[src/rtl/axi_lite_pkg.sv]
// Shared AXI4-Lite constants, AWPROT bit positions and the address-entry record
// used by the write-address buffer and its neighbours.
package axi_lite_pkg;

  localparam logic [1:0] AXI_RESP_OKAY   = 2'b00;
  localparam logic [1:0] AXI_RESP_SLVERR = 2'b10;

  localparam int AXI_PROT_PRIV   = 0;
  localparam int AXI_PROT_NONSEC = 1;
  localparam int AXI_PROT_INSTR  = 2;

  localparam int AXI_ADDR_WIDTH = 32;

  typedef struct packed {
    logic [AXI_ADDR_WIDTH-1:0] addr;
    logic [2:0]                prot;
    logic                      err;
  } aw_entry_t;

  function automatic logic axi_misaligned(input logic [1:0] addr_lsb);
    return addr_lsb != 2'b00;
  endfunction

endpackage

[src/rtl/axi_lite_aw_buffer_if.sv]
// AW channel from the interconnect plus the head-of-queue port towards the write engine.
interface axi_lite_aw_buffer_if #(
  parameter int ADDR_WIDTH = 32,
  parameter int DEPTH      = 4
);

  logic                    AWVALID;
  logic                    AWREADY;
  logic [ADDR_WIDTH-1:0]   AWADDR;
  logic [2:0]              AWPROT;

  logic                    o_valid;
  logic                    i_ready;
  logic [ADDR_WIDTH-1:0]   o_addr;
  logic [2:0]              o_prot;
  logic                    o_err;
  logic [$clog2(DEPTH):0]  o_count;

  modport slave (
    input  AWVALID, AWADDR, AWPROT, i_ready,
    output AWREADY, o_valid, o_addr, o_prot, o_err, o_count
  );

  modport master (
    output AWVALID, AWADDR, AWPROT, i_ready,
    input  AWREADY, o_valid, o_addr, o_prot, o_err, o_count
  );

endinterface

[src/rtl/axi_lite_sync_fifo.sv]
// Single-clock FIFO with occupancy count; head word is zero whenever the FIFO is empty.
// Callers must not push when full nor pop when empty.
module axi_lite_sync_fifo #(
  parameter int WIDTH = 8,
  parameter int DEPTH = 4
) (
  input  logic                     ACLK,
  input  logic                     ARESET,
  input  logic                     push,
  input  logic [WIDTH-1:0]         wr_data,
  input  logic                     pop,
  output logic [WIDTH-1:0]         rd_data,
  output logic [$clog2(DEPTH):0]   count,
  output logic [$clog2(DEPTH):0]   count_next
);

  localparam int PTR_W = $clog2(DEPTH);
  localparam int CNT_W = PTR_W + 1;

  logic [WIDTH-1:0] mem [DEPTH];
  logic [PTR_W-1:0] wr_ptr;
  logic [PTR_W-1:0] rd_ptr;
  logic [CNT_W-1:0] count_q;

  // NOTE: the storage array is deliberately left out of reset; stale words are never
  // visible because the head output is masked to zero while the FIFO is empty.
  always_ff @(posedge ACLK) begin
    if (push) mem[wr_ptr] <= wr_data;
  end

  assign count_next = count_q + CNT_W'(push) - CNT_W'(pop);

  // NOTE: sequential state uses non-blocking assignments so every register samples
  // the pre-edge values of its neighbours, independent of block ordering.
  always_ff @(posedge ACLK or posedge ARESET) begin
    if (ARESET) begin
      wr_ptr  <= '0;
      rd_ptr  <= '0;
      count_q <= '0;
    end else begin
      if (push) wr_ptr <= wr_ptr + PTR_W'(1);
      if (pop)  rd_ptr <= rd_ptr + PTR_W'(1);
      count_q <= count_next;
    end
  end

  assign count   = count_q;
  assign rd_data = (count_q != '0) ? mem[rd_ptr] : '0;

`ifndef SYNTHESIS
  a_no_push_full: assert property (@(posedge ACLK) disable iff (ARESET)
    push |-> count_q != CNT_W'(DEPTH));
  a_no_pop_empty: assert property (@(posedge ACLK) disable iff (ARESET)
    pop |-> count_q != '0);
  a_count_bound: assert property (@(posedge ACLK) disable iff (ARESET)
    count_q <= CNT_W'(DEPTH));
`endif

endmodule

[src/rtl/axi_lite_aw_buffer.sv]
// AXI4-Lite write-address slave: accepts AW beats, tags decode/alignment errors and
// queues them for the write engine so address acceptance runs ahead of completion.
module axi_lite_aw_buffer
  import axi_lite_pkg::*;
#(
  parameter int                    ADDR_WIDTH  = 32,
  parameter int                    DEPTH       = 4,
  parameter bit                    ALIGN_CHECK = 1'b1,
  parameter logic [ADDR_WIDTH-1:0] ADDR_BASE   = '0,
  parameter longint unsigned       ADDR_SIZE   = 4096
) (
  input  logic                 ACLK,
  input  logic                 ARESET,
  axi_lite_aw_buffer_if.slave  bus
);

  localparam int CNT_W = $clog2(DEPTH) + 1;

  // Range arithmetic carries one extra bit so base+size near the top of the map cannot wrap.
  localparam logic [ADDR_WIDTH:0] BASE_EXT = {1'b0, ADDR_BASE};
  localparam logic [ADDR_WIDTH:0] SIZE_EXT = (ADDR_WIDTH+1)'(ADDR_SIZE);

  typedef struct packed {
    logic [ADDR_WIDTH-1:0] addr;
    logic [2:0]            prot;
    logic                  err;
  } entry_t;

  logic             awready_q;
  logic             push;
  logic             pop;
  logic             not_empty;
  logic [CNT_W-1:0] count;
  logic [CNT_W-1:0] count_next;
  entry_t           wr_entry;
  entry_t           rd_entry;

  logic [ADDR_WIDTH:0] addr_ext;
  logic [ADDR_WIDTH:0] offset;
  logic                align_err;
  logic                range_err;

  assign addr_ext  = {1'b0, bus.AWADDR};
  assign offset    = addr_ext - BASE_EXT;
  assign align_err = ALIGN_CHECK && axi_misaligned(bus.AWADDR[1:0]);
  assign range_err = (SIZE_EXT != '0) && ((addr_ext < BASE_EXT) || (offset >= SIZE_EXT));

  assign wr_entry = '{addr: bus.AWADDR, prot: bus.AWPROT, err: align_err | range_err};

  assign not_empty = (count != '0);
  assign push      = bus.AWVALID & awready_q;
  assign pop       = not_empty & bus.i_ready;

  axi_lite_sync_fifo #(
    .WIDTH ($bits(entry_t)),
    .DEPTH (DEPTH)
  ) u_fifo (
    .ACLK       (ACLK),
    .ARESET     (ARESET),
    .push       (push),
    .wr_data    (wr_entry),
    .pop        (pop),
    .rd_data    (rd_entry),
    .count      (count),
    .count_next (count_next)
  );

  // Ready looks at next-cycle occupancy only, never at AWVALID, so it stays a clean flop.
  always_ff @(posedge ACLK or posedge ARESET) begin
    if (ARESET) awready_q <= 1'b0;
    else        awready_q <= (count_next < CNT_W'(DEPTH));
  end

  assign bus.AWREADY = awready_q;
  assign bus.o_valid = not_empty;
  assign bus.o_addr  = rd_entry.addr;
  assign bus.o_prot  = rd_entry.prot;
  assign bus.o_err   = rd_entry.err;
  assign bus.o_count = count;

endmodule
[src/flat_wrapper.sv]
// flat-port wrapper written by rule: the top's interface ports become plain ports
module axi_lite_aw_buffer_flat import axi_lite_pkg::*;
#(
  parameter int                    ADDR_WIDTH  = 32,
  parameter int                    DEPTH       = 4,
  parameter bit                    ALIGN_CHECK = 1'b1,
  parameter logic [ADDR_WIDTH-1:0] ADDR_BASE   = '0,
  parameter longint unsigned       ADDR_SIZE   = 4096
)
  (ACLK, ARESET, bus_AWVALID, bus_AWADDR, bus_AWPROT, bus_i_ready, bus_AWREADY, bus_o_valid, bus_o_addr, bus_o_prot, bus_o_err, bus_o_count);
  axi_lite_aw_buffer_if #(.ADDR_WIDTH(ADDR_WIDTH), .DEPTH(DEPTH)) bus_i ();
  input  logic ACLK;
  input  logic ARESET;
  input wire logic [$bits(bus_i.AWVALID)-1:0] bus_AWVALID;
  input wire logic [$bits(bus_i.AWADDR)-1:0] bus_AWADDR;
  input wire logic [$bits(bus_i.AWPROT)-1:0] bus_AWPROT;
  input wire logic [$bits(bus_i.i_ready)-1:0] bus_i_ready;
  output wire logic [$bits(bus_i.AWREADY)-1:0] bus_AWREADY;
  output wire logic [$bits(bus_i.o_valid)-1:0] bus_o_valid;
  output wire logic [$bits(bus_i.o_addr)-1:0] bus_o_addr;
  output wire logic [$bits(bus_i.o_prot)-1:0] bus_o_prot;
  output wire logic [$bits(bus_i.o_err)-1:0] bus_o_err;
  output wire logic [$bits(bus_i.o_count)-1:0] bus_o_count;
  assign bus_i.AWVALID = bus_AWVALID;
  assign bus_i.AWADDR = bus_AWADDR;
  assign bus_i.AWPROT = bus_AWPROT;
  assign bus_i.i_ready = bus_i_ready;
  assign bus_AWREADY = bus_i.AWREADY;
  assign bus_o_valid = bus_i.o_valid;
  assign bus_o_addr = bus_i.o_addr;
  assign bus_o_prot = bus_i.o_prot;
  assign bus_o_err = bus_i.o_err;
  assign bus_o_count = bus_i.o_count;
  axi_lite_aw_buffer #(.ADDR_WIDTH(ADDR_WIDTH), .DEPTH(DEPTH), .ALIGN_CHECK(ALIGN_CHECK), .ADDR_BASE(ADDR_BASE), .ADDR_SIZE(ADDR_SIZE)) u_core (.ACLK(ACLK), .ARESET(ARESET), .bus(bus_i));
endmodule
[config.mk]
export PLATFORM = ihp-sg13g2
export DESIGN_NAME = axi_lite_aw_buffer_flat
export DESIGN_NICKNAME = d
export VERILOG_FILES = /design/src/rtl/axi_lite_pkg.sv /design/src/rtl/axi_lite_aw_buffer_if.sv /design/src/rtl/axi_lite_sync_fifo.sv /design/src/rtl/axi_lite_aw_buffer.sv /design/src/flat_wrapper.sv
export SDC_FILE = /design/constraint.sdc
export NUM_CORES = 1
export LEC_CHECK = 0
export BUFFER_PORTS_ARGS = -buffer_cell sg13g2_buf_4
export CORE_ASPECT_RATIO = 1.5
export CORE_MARGIN = 18
export CORE_UTILIZATION = 50
export DETAILED_ROUTE_END_ITERATION = 10
export PLACE_DENSITY = 0.74
export SLEW_MARGIN = 25
export SYNTH_ARGS = -nofsm -noshare
export SYNTH_HDL_FRONTEND = slang
export SYNTH_SLANG_ARGS = --single-unit
[constraint.sdc]
create_clock -name ACLK -period 0.9 [get_ports ACLK]
set_input_delay 0.09 -clock ACLK [delete_from_list [all_inputs] [get_ports ACLK]]
set_output_delay 0.09 -clock ACLK [all_outputs]
set_load 0.1 [all_outputs]
== Word level (Yosys, flattened, before mapping) ==
Memories as Yosys holds them, arrays and structs flattened.
Index checks and enable logic that the tools add are counted.
Word-level totals
  RAM bits: 144
  memories: 1
  bits in registers: 8
  logic and storage cells: 19
  output and inout bits: 41
  input port bits: 39
Memory list
  u_core.u_fifo.mem: words 4, bits a word 36, rd ports 1, clocked after Yosys merged registers in 0, write ports 1, line axi_lite_sync_fifo.sv:20  | logic [WIDTH-1:0] mem [DEPTH];
Cells by class
  multiplexer cells: 3
  reduce and logical (&&, ||, !) cells: 2
  bitwise logic cells: 3
  add/sub/neg operators: 4
  $lt $le $gt $ge: 2
Operator list (number)
  36-bit 2-to-1 mux: 1
  32-bit by 13-bit greater-or-equal comparator with 1-bit output, second input constant: 1
  2-bit by 1-bit adder with 2-bit output, second input constant: 2
  3-bit by 1-bit adder with 3-bit output: 1
  3-bit less-than comparator, second input constant: 1
  3-bit nonzero test: 1
  3-bit by 1-bit subtractor with 3-bit output: 1
  1-bit AND: 2
  1-bit 2-to-1 mux: 2
  2-bit nonzero test: 1
  1-bit bitwise OR: 1

== Logic depth before layout (Yosys ltp) ==
Gate-level depths: netlist of the first run.
  depth in word-level cells: 4
  depth in mapped cells: 7
  depth with buffers taken out: 4

== By module ==
From an unflattened synthesis of the first run, not the netlist that was laid out.
Second synthesis, totals
  cell total of the unflattened synthesis: 435
  area total of the unflattened synthesis: 13096.3 µm²
Modules (own cells, without submodules)
  axi_lite_sync_fifo: area an instance 12878.6 µm², cells an instance 422, instances 1
  axi_lite_aw_buffer: area an instance 217.7 µm², cells an instance 13, instances 1

== Least setup slack after synthesis of the first run ==
No wires, ideal clock.
  path type: reg-to-output
  start: register u_core.u_fifo.count_q[0] (netlist: u_core.u_fifo.count[0])
  end: output bus_o_addr[10]
  required time: 0.810 ns
  setup slack: -0.750 ns
  cell stages (with the launch flop): 6
  arrival time: 1.560 ns
  buffers on the path: 3
  cell sequence: dfrbpq_1 > buf_4 > nor3_1 > buf_4 > buf_2 > nor2b_1
Between the ends
  word-level cells in the longest chain between the ends: 2
Ends and longest elaborated chain
  start, declared: line axi_lite_sync_fifo.sv:23  | logic [CNT_W-1:0] count_q;
  start signal, assigned: line axi_lite_sync_fifo.sv:43  | count_q <= count_next;
  3-bit nonzero test: line axi_lite_sync_fifo.sv:48  | assign rd_data = (count_q != '0) ? mem[rd_ptr] : '0;
  36-bit 2-to-1 mux: line axi_lite_sync_fifo.sv:48
  end, declared: line flat_wrapper.sv:20  | output wire logic [$bits(bus_i.o_addr)-1:0] bus_o_addr;
No other way between the ends.

== Final worst setup path of the first run ==
  start: register u_core.u_fifo.rd_ptr[0]
  end: output bus_o_addr[23]
Between the ends
  word-level cells in the longest chain between the ends: 2
Ends and longest elaborated chain
  start, declared: line axi_lite_sync_fifo.sv:22  | logic [PTR_W-1:0] rd_ptr;
  start signal, assigned: line axi_lite_sync_fifo.sv:42  | if (pop) rd_ptr <= rd_ptr + PTR_W'(1);
  memory read 4 x 36 bit
  36-bit 2-to-1 mux: line axi_lite_sync_fifo.sv:48
No other way between the ends.

==> results.txt, run 1 <==
The iteration-0 DRC count of the detailed router came out at 223. The most numerous cell type found on the critical path is buf_8. The final reports fail on fanout limit, setup timing. Max-cap violations in this run came to 0. Setup violations remaining at the end of the flow were counted as between 150 and 200. The first-pass GRT wire length came out at 38.30 mm. After detailed placement, the total cell area comes to about 16000 um^2.

The total die area is a little under 40000 um^2. Among all flip-flop cells after synthesis, the most frequent one is dfrbpq_1. The worst path setup slack after routing came out at -0.4263 ns. The critical path goes through buf_16 > buf_8 > mux4_1 > nor2b_2 > buf_8. By area the synthesized netlist is led by dfrbpq_1, mux2_1, mux4_1.

The number of max-slew violations in the final report came out at 0. The register clock-pin slew on the reported worst setup and hold paths came out at ~0.03 ns. The worst setup path is captured at an output pin. Setup repair after global routing could not meet its margin everywhere.

The cell count after synthesis came out at about 450. The via count of the first global-routing pass is ~5100. Of the available clock period, the critical path in the final layout requires 147.4%. Of all cell types, the one taking the most synthesized area is dfrbpq_1.

After filler insertion, the fill cell instance count of the layout stands at 841. The number of antenna violations at the first check in global routing is 0. The max-fanout violation count is 1. The net count reported at finish is between 800 and 900. The largest fanout of any net on the critical path came out at 7. The path class of the tightest hold or removal check is input port to register. The die outline height is 232.1 um.

The synthesized area is between 10000 and 15000 um^2. The worst pin sits at a relative slew slack of around 90%. The total wirelength of the detailed-routed design came out at ~26 mm.

The setup TNS after final layout came out at -31.76 ns. The root buffer cell chosen for the clock tree is buf_8. For the final database, setup skew stands at just over 0.01 ns.

The number of well-tap cells placed is 0. In this run the biggest area consumer among cell types represents about three fifths of the synthesized area. STA classifies the critical path startpoint as a register. The netlist uses 26 different library cells. Data arrives at the worst endpoint at 1.24 ns. The pre-CTS setup slack came out at -0.1252 ns. The initial core utilization is between 50 and 60%. The hold violation total from the final report came to 0. Leaving out fill and tap cells, the most frequent cell in the layout is dfrbpq_1.

Summing all non-filler instances in the final layout gives an area of between 15000 and 20000 um^2. Across all layers, the routed design uses 4673 vias. Leaving out fill and tap cells, the most frequent cells in the layout are dfrbpq_1, tiehi, mux2_1.

Dividing the detail-routed wire length by the instance count gives 31.40 um. The measured slew at the worst slew-check pin is 0.2523 ns. The total overflow reported by the global router is 0. The final weighted congestion of routability-driven global placement is 0.5009. Static timing analysis puts the maximum clock frequency at between 700 and 800 MHz.

The via-per-instance ratio is roughly 5.7. The half-perimeter wire length after detailed placement came out at approximately 17 mm. The count of H-tree levels built during CTS is 5.

The flow ran to the end, but the final reports show violations. The required time of the worst setup path is between 0.8 and 0.9 ns. The sequential cell area fraction in the yosys report is between 50% and 60%. The register bit count reported by yosys came out at approximately 150. Once detail routing completed, the nets flagged for antenna violations numbered 0.

The placeable core region is between 20000 and 30000 um^2. The mean cell area of the mapped netlist came out at 28.55 um^2. The number of rows created at floorplan is 51. The largest single stage delay on the critical path is 0.22 ns. The synthesis-to-layout area growth is 51.64%. The all-layer global routing usage came out at 8.826%.

The latest clock arrival within the worst-skew pair is 0.37 ns. The final antenna diode count is 0. The DRC violations left came out at 0.

The first-pass iteration count of the detailed router came out at 4. The I/O pin total is 80. The clock sink count is 152. The critical path is of the register to output pin type.

TritonCTS built the clock tree. The count of buffers inserted at the top-level ports is 79. The Yosys warning count is 1. Counting the buffers created by CTS gives 49. Entering global routing, the biggest net connects 17 pins. The horizontal die dimension came out at between 150 and 200 um.

The proportion of layout cells with a drive suffix above 1 is 33.17%. The clock period minus worst slack came out at approximately 1.3 ns. For this design, the slowest cell found on the critical path is dfrbpq_2. The worst-case clock buffer depth came out at 3.
## state kept, by name, summed over array words and instances (netlist names)
register	count
u_core.bus.AWREADY	1
u_core.u_fifo.count	3
u_core.u_fifo.rd_ptr	2
u_core.u_fifo.wr_ptr	2
u_core.u_fifo.mem	144
## synthesized netlist by cell type (all sizes together) (2+ instances only)
master    n
inv       4
nor3      5
nand2     3
nor2      7
mux2    140
and3      2
nor4      5
nand3b    2
a21oi     6
o21ai     2
mux4     36
nor2b    36
dfrbpq  152
nand3     3
buf      33
and2      2
nand4     2
xnor2     6
## path summary, 6_finish.rpt
kind	start	to	slack, ns	cells after the start
setup / recovery	u_core.u_fifo.rd_ptr[0]	bus_o_addr[23]	-0.43	5
min in group asynchronous	ARESET	u_core.u_fifo.wr_ptr[1]	0.11	2
hold reg to reg	u_core.u_fifo.mem[0][0]	u_core.u_fifo.mem[0][0]	0.30	2
hold / removal	bus_AWADDR[29]	u_core.u_fifo.mem[2][33]	0.03	3
setup reg to reg	u_core.bus.AWREADY	u_core.u_fifo.mem[2][21]	-0.18	7
max in group asynchronous	ARESET	u_core.u_fifo.wr_ptr[0]	0.76	2
## critical path: cells and delay by family, from the launching register on
kind / cells / cell delay [ns]
buffers and inverters: 3 / 0.31
muxes: 1 / 0.19
and+or+nand+nor: 1 / 0.15
DFF: 1 / 0.22
## logic make-up after synthesis
kind of cell / after synthesis / synth area share (%)
flops: 152 / 58.08
xor+xnor: 6 / 0.6793
other cells: 1 / 0.05661
compound gates: 8 / 0.5661
simple gates: 69 / 5.562
buf+inv: 37 / 4.486
mux: 176 / 30.57
## layout make-up
| cell class | instances | area, um^2 | share of cell area, % |
|---|---|---|---|
| tie cells | 144 | 1045 | 5.376 |
| repair buffers | 200 | 4347 | 22.36 |
| multi-input cells | 259 | 4995 | 25.69 |
| flip-flops and latches | 152 | 7459 | 38.37 |
| clock inverters | 8 | 43.55 | 0.2240 |
| inverters | 4 | 39.92 | 0.2053 |
| clock buffers | 50 | 1511 | 7.774 |
## metrics by stage
stage	hold slack, ns	cells	utilization [%]
CTS	0.007860	812	75.46
finish	0.02991	817	77.53
global route	0.01515	817	77.53
global placement	0.2903	718	62.85
floorplan	0.2191	592	-
detailed placement	0.2944	718	62.85
## metal layers
layer   GRT usage, %  vias to the layer above  wire length (um)
Metal2         24.83                     2225             15510
Metal3         12.04                       52              9692
Metal1             -                     2396                 -
Metal5             0                        -                 0
Metal4             0                        0               454
## what timing repair did
| action | in CTS | in global routing |
|---|---|---|
| hold buffers | 20 | 0 |
| resized for setup | 119 | 48 |
| setup endpoints to repair | 174 | 190 |
| pin swaps | 11 | 13 |
| setup buffers | 19 | 11 |
| hold endpoints to repair | 80 | 0 |
Power of run 1 is left out: the tool's default activity adds up to more than one toggle a clock period on the data nets, which glitch-free logic cannot reach.
==> inputs of run 2 (changes only) <==
--- a/config.mk
+++ b/config.mk
@@ -9,9 +9,11 @@
 export CORE_ASPECT_RATIO = 1.5
 export CORE_MARGIN = 18
 export CORE_UTILIZATION = 50
+export CTS_CLUSTER_DIAMETER = 120
 export DETAILED_ROUTE_END_ITERATION = 10
 export PLACE_DENSITY = 0.74
 export SLEW_MARGIN = 25
 export SYNTH_ARGS = -nofsm -noshare
 export SYNTH_HDL_FRONTEND = slang
+export SYNTH_HIERARCHICAL = 1
 export SYNTH_SLANG_ARGS = --single-unit
==> run 2 against run 1 <==
  * The run still ends with fanout limit, setup timing unresolved
  * Final cell count down 0.98%
  * Core utilization down 3.8 points
  * Count of clock-buffer cells in the layout unchanged
  * Critical path depth unchanged
  * Die area up 1.8%
  * Design area down 2.0%
==> results.txt, run 2 <==
The iteration-0 DRC count of the detailed router is 144 (was 223). The register area is 7457 um^2 (was 7459 um^2). The number of well-tap cells placed is 0 (unchanged). The number of filler cells placed in the layout came out at 948 (was 841). The antenna violation net count after detailed routing is 0 (unchanged). The die outline height came to 234.2 um (was 232.1 um).

The data arrival at the endpoint of the critical path came out at 1.24 ns (about the same). The normalized max-slew margin is 91.09% (was 89.94%). The placeable core region came to 25850 um^2 (was 25080 um^2). Outcome: complete, but fails checks (unchanged).

Commonest cells after routing, fill and taps aside: dfrbpq_1, mux2_1, tiehi (was dfrbpq_1, tiehi, mux2_1). The number of flip-flops in the largest register is 144 (unchanged). The count of buffers inserted at the top-level ports came out at 79 (unchanged).

The synthesized area came out at 13100 um^2 (was 12820 um^2). The proportion of layout cells with a drive suffix above 1 is 31.27% (was 33.17%). The total overflow reported by the global router came out at 0 (unchanged). The kind of start point of the critical path was a register (unchanged).

The clock sink count came out at 152 (unchanged). The sequential cell area fraction in the yosys report is 56.86% (was 58.08%). The first-pass GRT wire length came out at 36.35 mm (was 38.30 mm). The DRC violations left is 0 (unchanged).

The largest fanout of any net on the critical path is 8 (was 7). The final weighted congestion of routability-driven global placement is 0.5056 (was 0.5009). The count of cell types in the netlist is 26 (unchanged). Setup repair after global routing missed its margin: true (unchanged).

The worst-case clock buffer depth came to 3 (unchanged). The master cell of the clock root buffer is buf_8 (unchanged). The cell family with the largest share of critical-path delay is buffers and inverters (unchanged).

The via count of the first global-routing pass is 5112 (was 5107). The I/O pin total came out at 80 (unchanged). The most flop-heavy register is u_core/u_fifo/mem (was u_core.u_fifo.mem). The final antenna diode count is 0 (unchanged).

The setup TNS after final layout came to -29.15 ns (was -31.76 ns). The largest stage delay on the critical path is 0.25 ns (was 0.22 ns). The total die area came out at 39380 um^2 (was 38700 um^2). The largest net degree at the start of global routing came to 17 (unchanged). The all-layer global routing usage came out at 8.250% (was 8.826%). The total wirelength of the detailed-routed design is 23.69 mm (was 25.65 mm). The number of failing setup endpoints in the final timing report came out at 188 (was 181).

The half-perimeter wire length after detailed placement came out at 17.09 mm (was 17.37 mm). The fraction of synthesized cell area taken by the top area cell type came out at 56.86% (was 58.08%). The synthesis-to-layout area growth came out at 45.54% (was 51.64%). The mean routed wirelength per cell is 29.29 um (was 31.40 um). The combined area of the multi-input logic cells came out at 4884 um^2 (was 4995 um^2).

The required time of the worst setup path came out at 0.81 ns (about the same). The predominant post-synthesis flop cell is dfrbpq_1 (unchanged). The register clock-pin slew on the reported worst setup and hold paths is 0.03 ns (about the same). The worst path setup slack after routing came out at -0.4323 ns (was -0.4263 ns). The max-cap violation count came out at 0 (unchanged). The largest family of logic cells by synthesized area is multiplexers (unchanged). The most frequently used cell type in the post-synthesis netlist is dfrbpq_1 (unchanged). The Yosys warning count came out at 5 (was 1). The library cell occupying the most area in the post-synthesis netlist is dfrbpq_1 (unchanged). The XOR/XNOR share of the synthesized area is 0.7758% (was 0.6793%).

The share of synthesized area spent on multiplexers came out at 30.56% (was 30.57%). The hold violation total from the final report came out at 0 (unchanged). The number of rows created at floorplan came to 52 (was 51).

The first-pass iteration count of the detailed router is 4 (unchanged). The register bit count reported by yosys came out at 152 (unchanged). The latest clock arrival within the worst-skew pair came out at 0.37 ns (about the same). The mean cell area of the mapped netlist was 30.11 um^2 (was 28.55 um^2).

The most common library cell in the layout ignoring fill and taps is dfrbpq_1 (unchanged). The clock period minus worst slack is 1.332 ns (was 1.326 ns). The setup skew after layout came out at 0.005320 ns (was 0.01014 ns). The path type of the worst setup path was register to output pin (unchanged). The number of max-slew violations in the final report came out at 0 (unchanged). The clock tree from TritonCTS was built (unchanged).

The measured slew at the worst slew-check pin is 0.2234 ns (was 0.2523 ns). The CTS buffer count came out at 49 (unchanged). The via-per-instance ratio is 5.470 (was 5.720). The fraction of the mapped netlist area in compound gates is 0.08284% (was 0.5661%).

The category of the worst setup path capture point is an output pin (unchanged). The net count reported at finish was 841 (was 849). Post-synth top cells: dfrbpq_1, mux2_1, nor2b_1 (was dfrbpq_1, mux2_1, mux4_1, nor2b_1, buf_8). The initial core utilization came out at 50.66% (was 51.13%). The max-fanout violation count came out at 1 (unchanged). Violated checks: fanout limit, setup timing (unchanged). Ranking of synthesized cells by area: dfrbpq_1, mux2_1, mux4_1 (unchanged).

The count of mapped cells out of synthesis is 435 (was 449). The most used cell along the critical path is buf_8 (unchanged). The number of antenna violations at the first check in global routing is 0 (unchanged). The count of H-tree levels built during CTS was 5 (unchanged).

Critical path, cell by cell: buf_8 > buf_8 > mux4_1 > nor2b_2 > buf_8 (was buf_16 > buf_8 > mux4_1 > nor2b_2 > buf_8). The critical-path cell with the highest stage delay is mux4_1 (was dfrbpq_2). The total via count in the routed design is 4425 (was 4673). The type of the tightest min-delay check is input port to register (unchanged). The share of synthesized cell area in and, or, nand and nor gates is 4.669% (was 5.562%). The share of the cycle needed by the critical path after routing came to 148.0% (was 147.4%).

The horizontal die dimension is 168.1 um (was 166.7 um). The fmax is 750.6 MHz (was 754.0 MHz). The combined buffer and inverter count along the critical path was 3 (unchanged).
## run 2: worst paths after layout
kind	cells past startpoint	endpoint	start	slack, ns
worst max register to register	7	u_core/u_fifo/count[1]	u_core/u_fifo/count[0]	-0.23
worst min-delay path	3	u_core/u_fifo/mem[1][20]	bus_AWADDR[16]	0.03
max in group asynchronous	3	u_core/u_fifo/rd_ptr[1]	ARESET	0.39
min in group asynchronous	3	u_core/bus.AWREADY	ARESET	0.30
worst max-delay path	5	bus_o_addr[0]	u_core/u_fifo/rd_ptr[0]	-0.43
worst min register to register	1	u_core/u_fifo/mem[0][12]	u_core/u_fifo/mem[0][12]	0.31
## run 2: cells by family after synthesis
logic type,after synthesis
muxes,181
DFF,152
and+or+nand+nor,59
other,1
xor gates and xnor gates,7
buffers and inverters,34
AOI/OAI and AO/OA,1
## run 2: timing repair
item | in CTS | in global routing
setup buffers | 16 | 12
pin swaps | 5 | 5
endpoints found under the hold margin | 77 | 0
gates resized for setup | 95 | 29
hold buffers | 20 | 0
setup endpoints to repair | 185 | 191
## run 2: area by class of cell
type | count | share of cell area (%)
Clock buffer | 50 | 7.930
Sequential cell | 152 | 39.12
Tie cell | 144 | 5.483
Multi-Input combinational cell | 248 | 25.63
Inverter | 4 | 0.1809
Clock inverter | 8 | 0.2285
Timing Repair Buffer | 203 | 21.43
## run 2: tightest hold or removal path, cell delays in order
cell and delay (ns):
buf_4 0.06, buf_1 0.09, mux2_1 0.11
## run 2: stage by stage
stage	setup WS [ns]	std cells	instance area [um^2]	hold slack, ns	utilization [%]
after floorplan	-0.3785	578	14360	0.2191	-
after global placement	-0.1187	709	15810	0.2867	61.16
after detailed placement	-0.1353	709	15810	0.2891	61.16
after CTS	-0.4408	802	18760	0.009259	72.55
after global routing	-0.4903	809	19060	0.005270	73.73
final	-0.4323	809	19060	0.02740	73.73
## run 2: metal layers
metal   up-vias  track usage (%)  routed length (um)
Metal5        -                0                   0
Metal4        0          0.06959                 117
Metal3       29            12.33                9812
Metal2     2030            21.74               13760
Metal1     2366                -                   -
Power of run 2 is left out for the same reason.
==> inputs of run 3 (changes only) <==
--- a/config.mk
+++ b/config.mk
@@ -11,6 +11,7 @@
 export CORE_UTILIZATION = 50
 export CTS_CLUSTER_DIAMETER = 120
 export DETAILED_ROUTE_END_ITERATION = 10
+export HOLD_SLACK_MARGIN = 0.06
 export PLACE_DENSITY = 0.74
 export SLEW_MARGIN = 25
 export SYNTH_ARGS = -nofsm -noshare
==> run 3 against run 2 <==
  * The flow still finishes with violations (fanout limit, setup timing)
  * Critical path depth did not move
  * Design area rose by 1.4%
  * Global-route usage rose by 0.068 points
  * Final cell count rose by 2.0%
  * Non-clock buffer count rose by 16
  * Critical path type unchanged
  * Count of clock-buffer cells in the layout did not move
  * Core utilization rose by 1.0 points
  * Die area did not move
  * Via count rose by 1.4%
  * Clock skew barely moved
  * First-iteration DRC count fell by 4.9%
  * Register-to-register slack barely moved
==> results.txt, run 3 (synthesized netlist as in run 2, its figures left out) <==
Outcome: complete, but fails checks (unchanged). Violated checks: fanout limit, setup timing (unchanged). The total via count in the routed design is 4489 (was 4425).

The count of buffers inserted at the top-level ports is 79 (unchanged). The master cell of the clock root buffer is buf_8 (unchanged). The fmax was 753.1 MHz (was 750.6 MHz).

The clock tree from TritonCTS is built (unchanged). The number of failing setup endpoints in the final timing report is 188 (unchanged). The clock sink count came to 152 (unchanged). The largest stage delay on the critical path was 0.25 ns (about the same).

The hold violation total from the final report is 0 (unchanged). The path type of the worst setup path was register to output pin (unchanged). The antenna violation net count after detailed routing was 0 (unchanged). The I/O pin total is 80 (unchanged). The kind of start point of the critical path is a register (unchanged).

The via count of the first global-routing pass is 5198 (was 5112). The most used cell along the critical path is buf_8 (unchanged). The CTS buffer count came to 49 (unchanged). The proportion of layout cells with a drive suffix above 1 is 30.67% (was 31.27%). The total wirelength of the detailed-routed design is 23.79 mm (was 23.69 mm). The data arrival at the endpoint of the critical path is 1.24 ns (about the same). The type of the tightest min-delay check is input port to register (unchanged). The all-layer global routing usage came out at 8.318% (was 8.250%). The clock period minus worst slack is 1.328 ns (was 1.332 ns).

Setup repair after global routing missed its margin: true (unchanged). The register area is 7457 um^2 (unchanged). The mean routed wirelength per cell is 28.83 um (was 29.29 um). The placeable core region came out at 25850 um^2 (unchanged). The first-pass iteration count of the detailed router is 4 (unchanged). The number of filler cells placed in the layout came out at 925 (was 948). The critical-path cell with the highest stage delay was mux4_1 (unchanged).

The measured slew at the worst slew-check pin came out at 0.2239 ns (was 0.2234 ns). The first-pass GRT wire length was 36.71 mm (was 36.35 mm). The required time of the worst setup path is 0.81 ns (about the same). The final antenna diode count was 0 (unchanged). The category of the worst setup path capture point is an output pin (unchanged). The fraction of the core area covered by cells at the end of the flow is 74.74% (was 73.73%).

The net count reported at finish came out at 857 (was 841). The final hold slack came out at 0.07979 ns (was 0.02740 ns). The max-cap violation count came out at 0 (unchanged). The startpoint of the lowest-slack register-to-register path is u_core/u_fifo/count[0] (unchanged). The iteration-0 DRC count of the detailed router was 137 (was 144). The launch point of the worst hold path is bus_AWADDR[29] (was bus_AWADDR[16]).

The number of rows created at floorplan came out at 52 (unchanged). The half-perimeter wire length after detailed placement came out at 17.09 mm (unchanged). The critical path startpoint is u_core/u_fifo/rd_ptr[0] (unchanged). The number of well-tap cells placed came out at 0 (unchanged). The total overflow reported by the global router is 0 (unchanged).

The worst-case reg-to-reg path depth was 7 (unchanged). The number of antenna violations at the first check in global routing is 0 (unchanged). The last element of the critical path is bus_o_addr[0] (unchanged).

The DRC violations left is 0 (unchanged). The most flop-heavy register was u_core/u_fifo/mem (unchanged). The final weighted congestion of routability-driven global placement is 0.5056 (unchanged). The horizontal die dimension is 168.1 um (unchanged). The terminus of the critical flop-to-flop path is u_core/u_fifo/count[1] (unchanged).

The die outline height came out at 234.2 um (unchanged). The worst reg-to-reg setup slack came to -0.23 ns (about the same). The worst path setup slack after routing is -0.4278 ns (was -0.4323 ns).

The number of max-slew violations in the final report is 0 (unchanged). The setup skew after layout is 0.004985 ns (was 0.005320 ns). Commonest cells after routing, fill and taps aside: dfrbpq_1, mux2_1, tiehi (unchanged). The cell family with the largest share of critical-path delay is buffers and inverters (unchanged). The combined area of the multi-input logic cells came out at 4884 um^2 (unchanged). The normalized max-slew margin came out at 91.07% (was 91.09%).

The number of flip-flops in the largest register is 144 (unchanged). The worst-case clock buffer depth is 3 (unchanged). The synthesis-to-layout area growth came out at 47.53% (was 45.54%). The initial core utilization came out at 50.66% (unchanged). The max-fanout violation count came to 1 (unchanged). The via-per-instance ratio was 5.441 (was 5.470). The combined buffer and inverter count along the critical path came out at 3 (unchanged). Critical path, cell by cell: buf_8 > buf_8 > mux4_1 > nor2b_2 > buf_8 (unchanged). The latest clock arrival within the worst-skew pair is 0.37 ns (about the same). The largest fanout of any net on the critical path is 8 (unchanged). The most common library cell in the layout ignoring fill and taps is dfrbpq_1 (unchanged). The register clock-pin slew on the reported worst setup and hold paths came out at 0.03 ns (about the same). The total die area is 39380 um^2 (unchanged).

The number of logic stages on the critical path including buffering is 5 (unchanged). The largest net degree at the start of global routing is 17 (unchanged). The count of H-tree levels built during CTS is 5 (unchanged). The share of the cycle needed by the critical path after routing is 147.5% (was 148.0%).
[run 3: cell count changes in the layout (fill, tap and decap cells not counted)]
cell / before / now
dlygate4sd3_1: 20 / 36
[run 3: final cells by class]
type	count	share of cell area, %
sequential	152	38.60
clock inverter	8	0.2254
multi-input combinational	248	25.28
timing repair buffer	219	22.49
tie	144	5.409
inverter	4	0.1784
clock buffer	50	7.822
[run 3: metrics by stage]
stage	std cells	area [um^2]	TNS [ns]	worst slack (ns)
global route	825	19320	-40.21	-0.4903
detailed placement	709	15810	-16.30	-0.1353
finish	825	19320	-29.02	-0.4278
floorplan	578	14360	-42.53	-0.3785
CTS	817	19000	-31.09	-0.4408
global placement	709	15810	-13.40	-0.1187
[run 3: worst min-delay path by stage]
stage	to	slack, ns	depth (start not counted)
floorplan	u_core/bus.AWREADY	0.22	1
global placement	u_core/bus.AWREADY	0.29	2
detailed placement	u_core/bus.AWREADY	0.29	2
CTS	u_core/u_fifo/mem[2][33]	0.07	3
global route	u_core/u_fifo/mem[2][33]	0.07	3
finish	u_core/u_fifo/mem[2][33]	0.08	3
[run 3: worst reg2reg max path, stage by stage, from the launching register on]
cell	delay, ns
dfrbpq_2	0.19
buf_8	0.08
buf_16	0.07
or3_2	0.19
and2_2	0.14
nor2b_2	0.09
mux2_1	0.14
xor2_1	0.11
[run 3: what timing repair did]
item | in CTS | in global routing
setup buffers | 16 | 12
hold endpoints to repair | 137 | 1
endpoints found under the setup margin | 185 | 191
gates resized for setup | 95 | 29
hold buffers | 35 | 1
pin swaps | 5 | 5
[run 3: layer usage]
layer	part of all wire, %	routed length, um	global-route usage [%]	vias up
Metal1	-	-	-	2401
Metal2	58	13750	21.90	2053
Metal3	41	9848	12.44	35
Metal4	0.82	194	0.06959	0
Metal5	0	0	0	-
Power of run 3 is left out for the same reason.
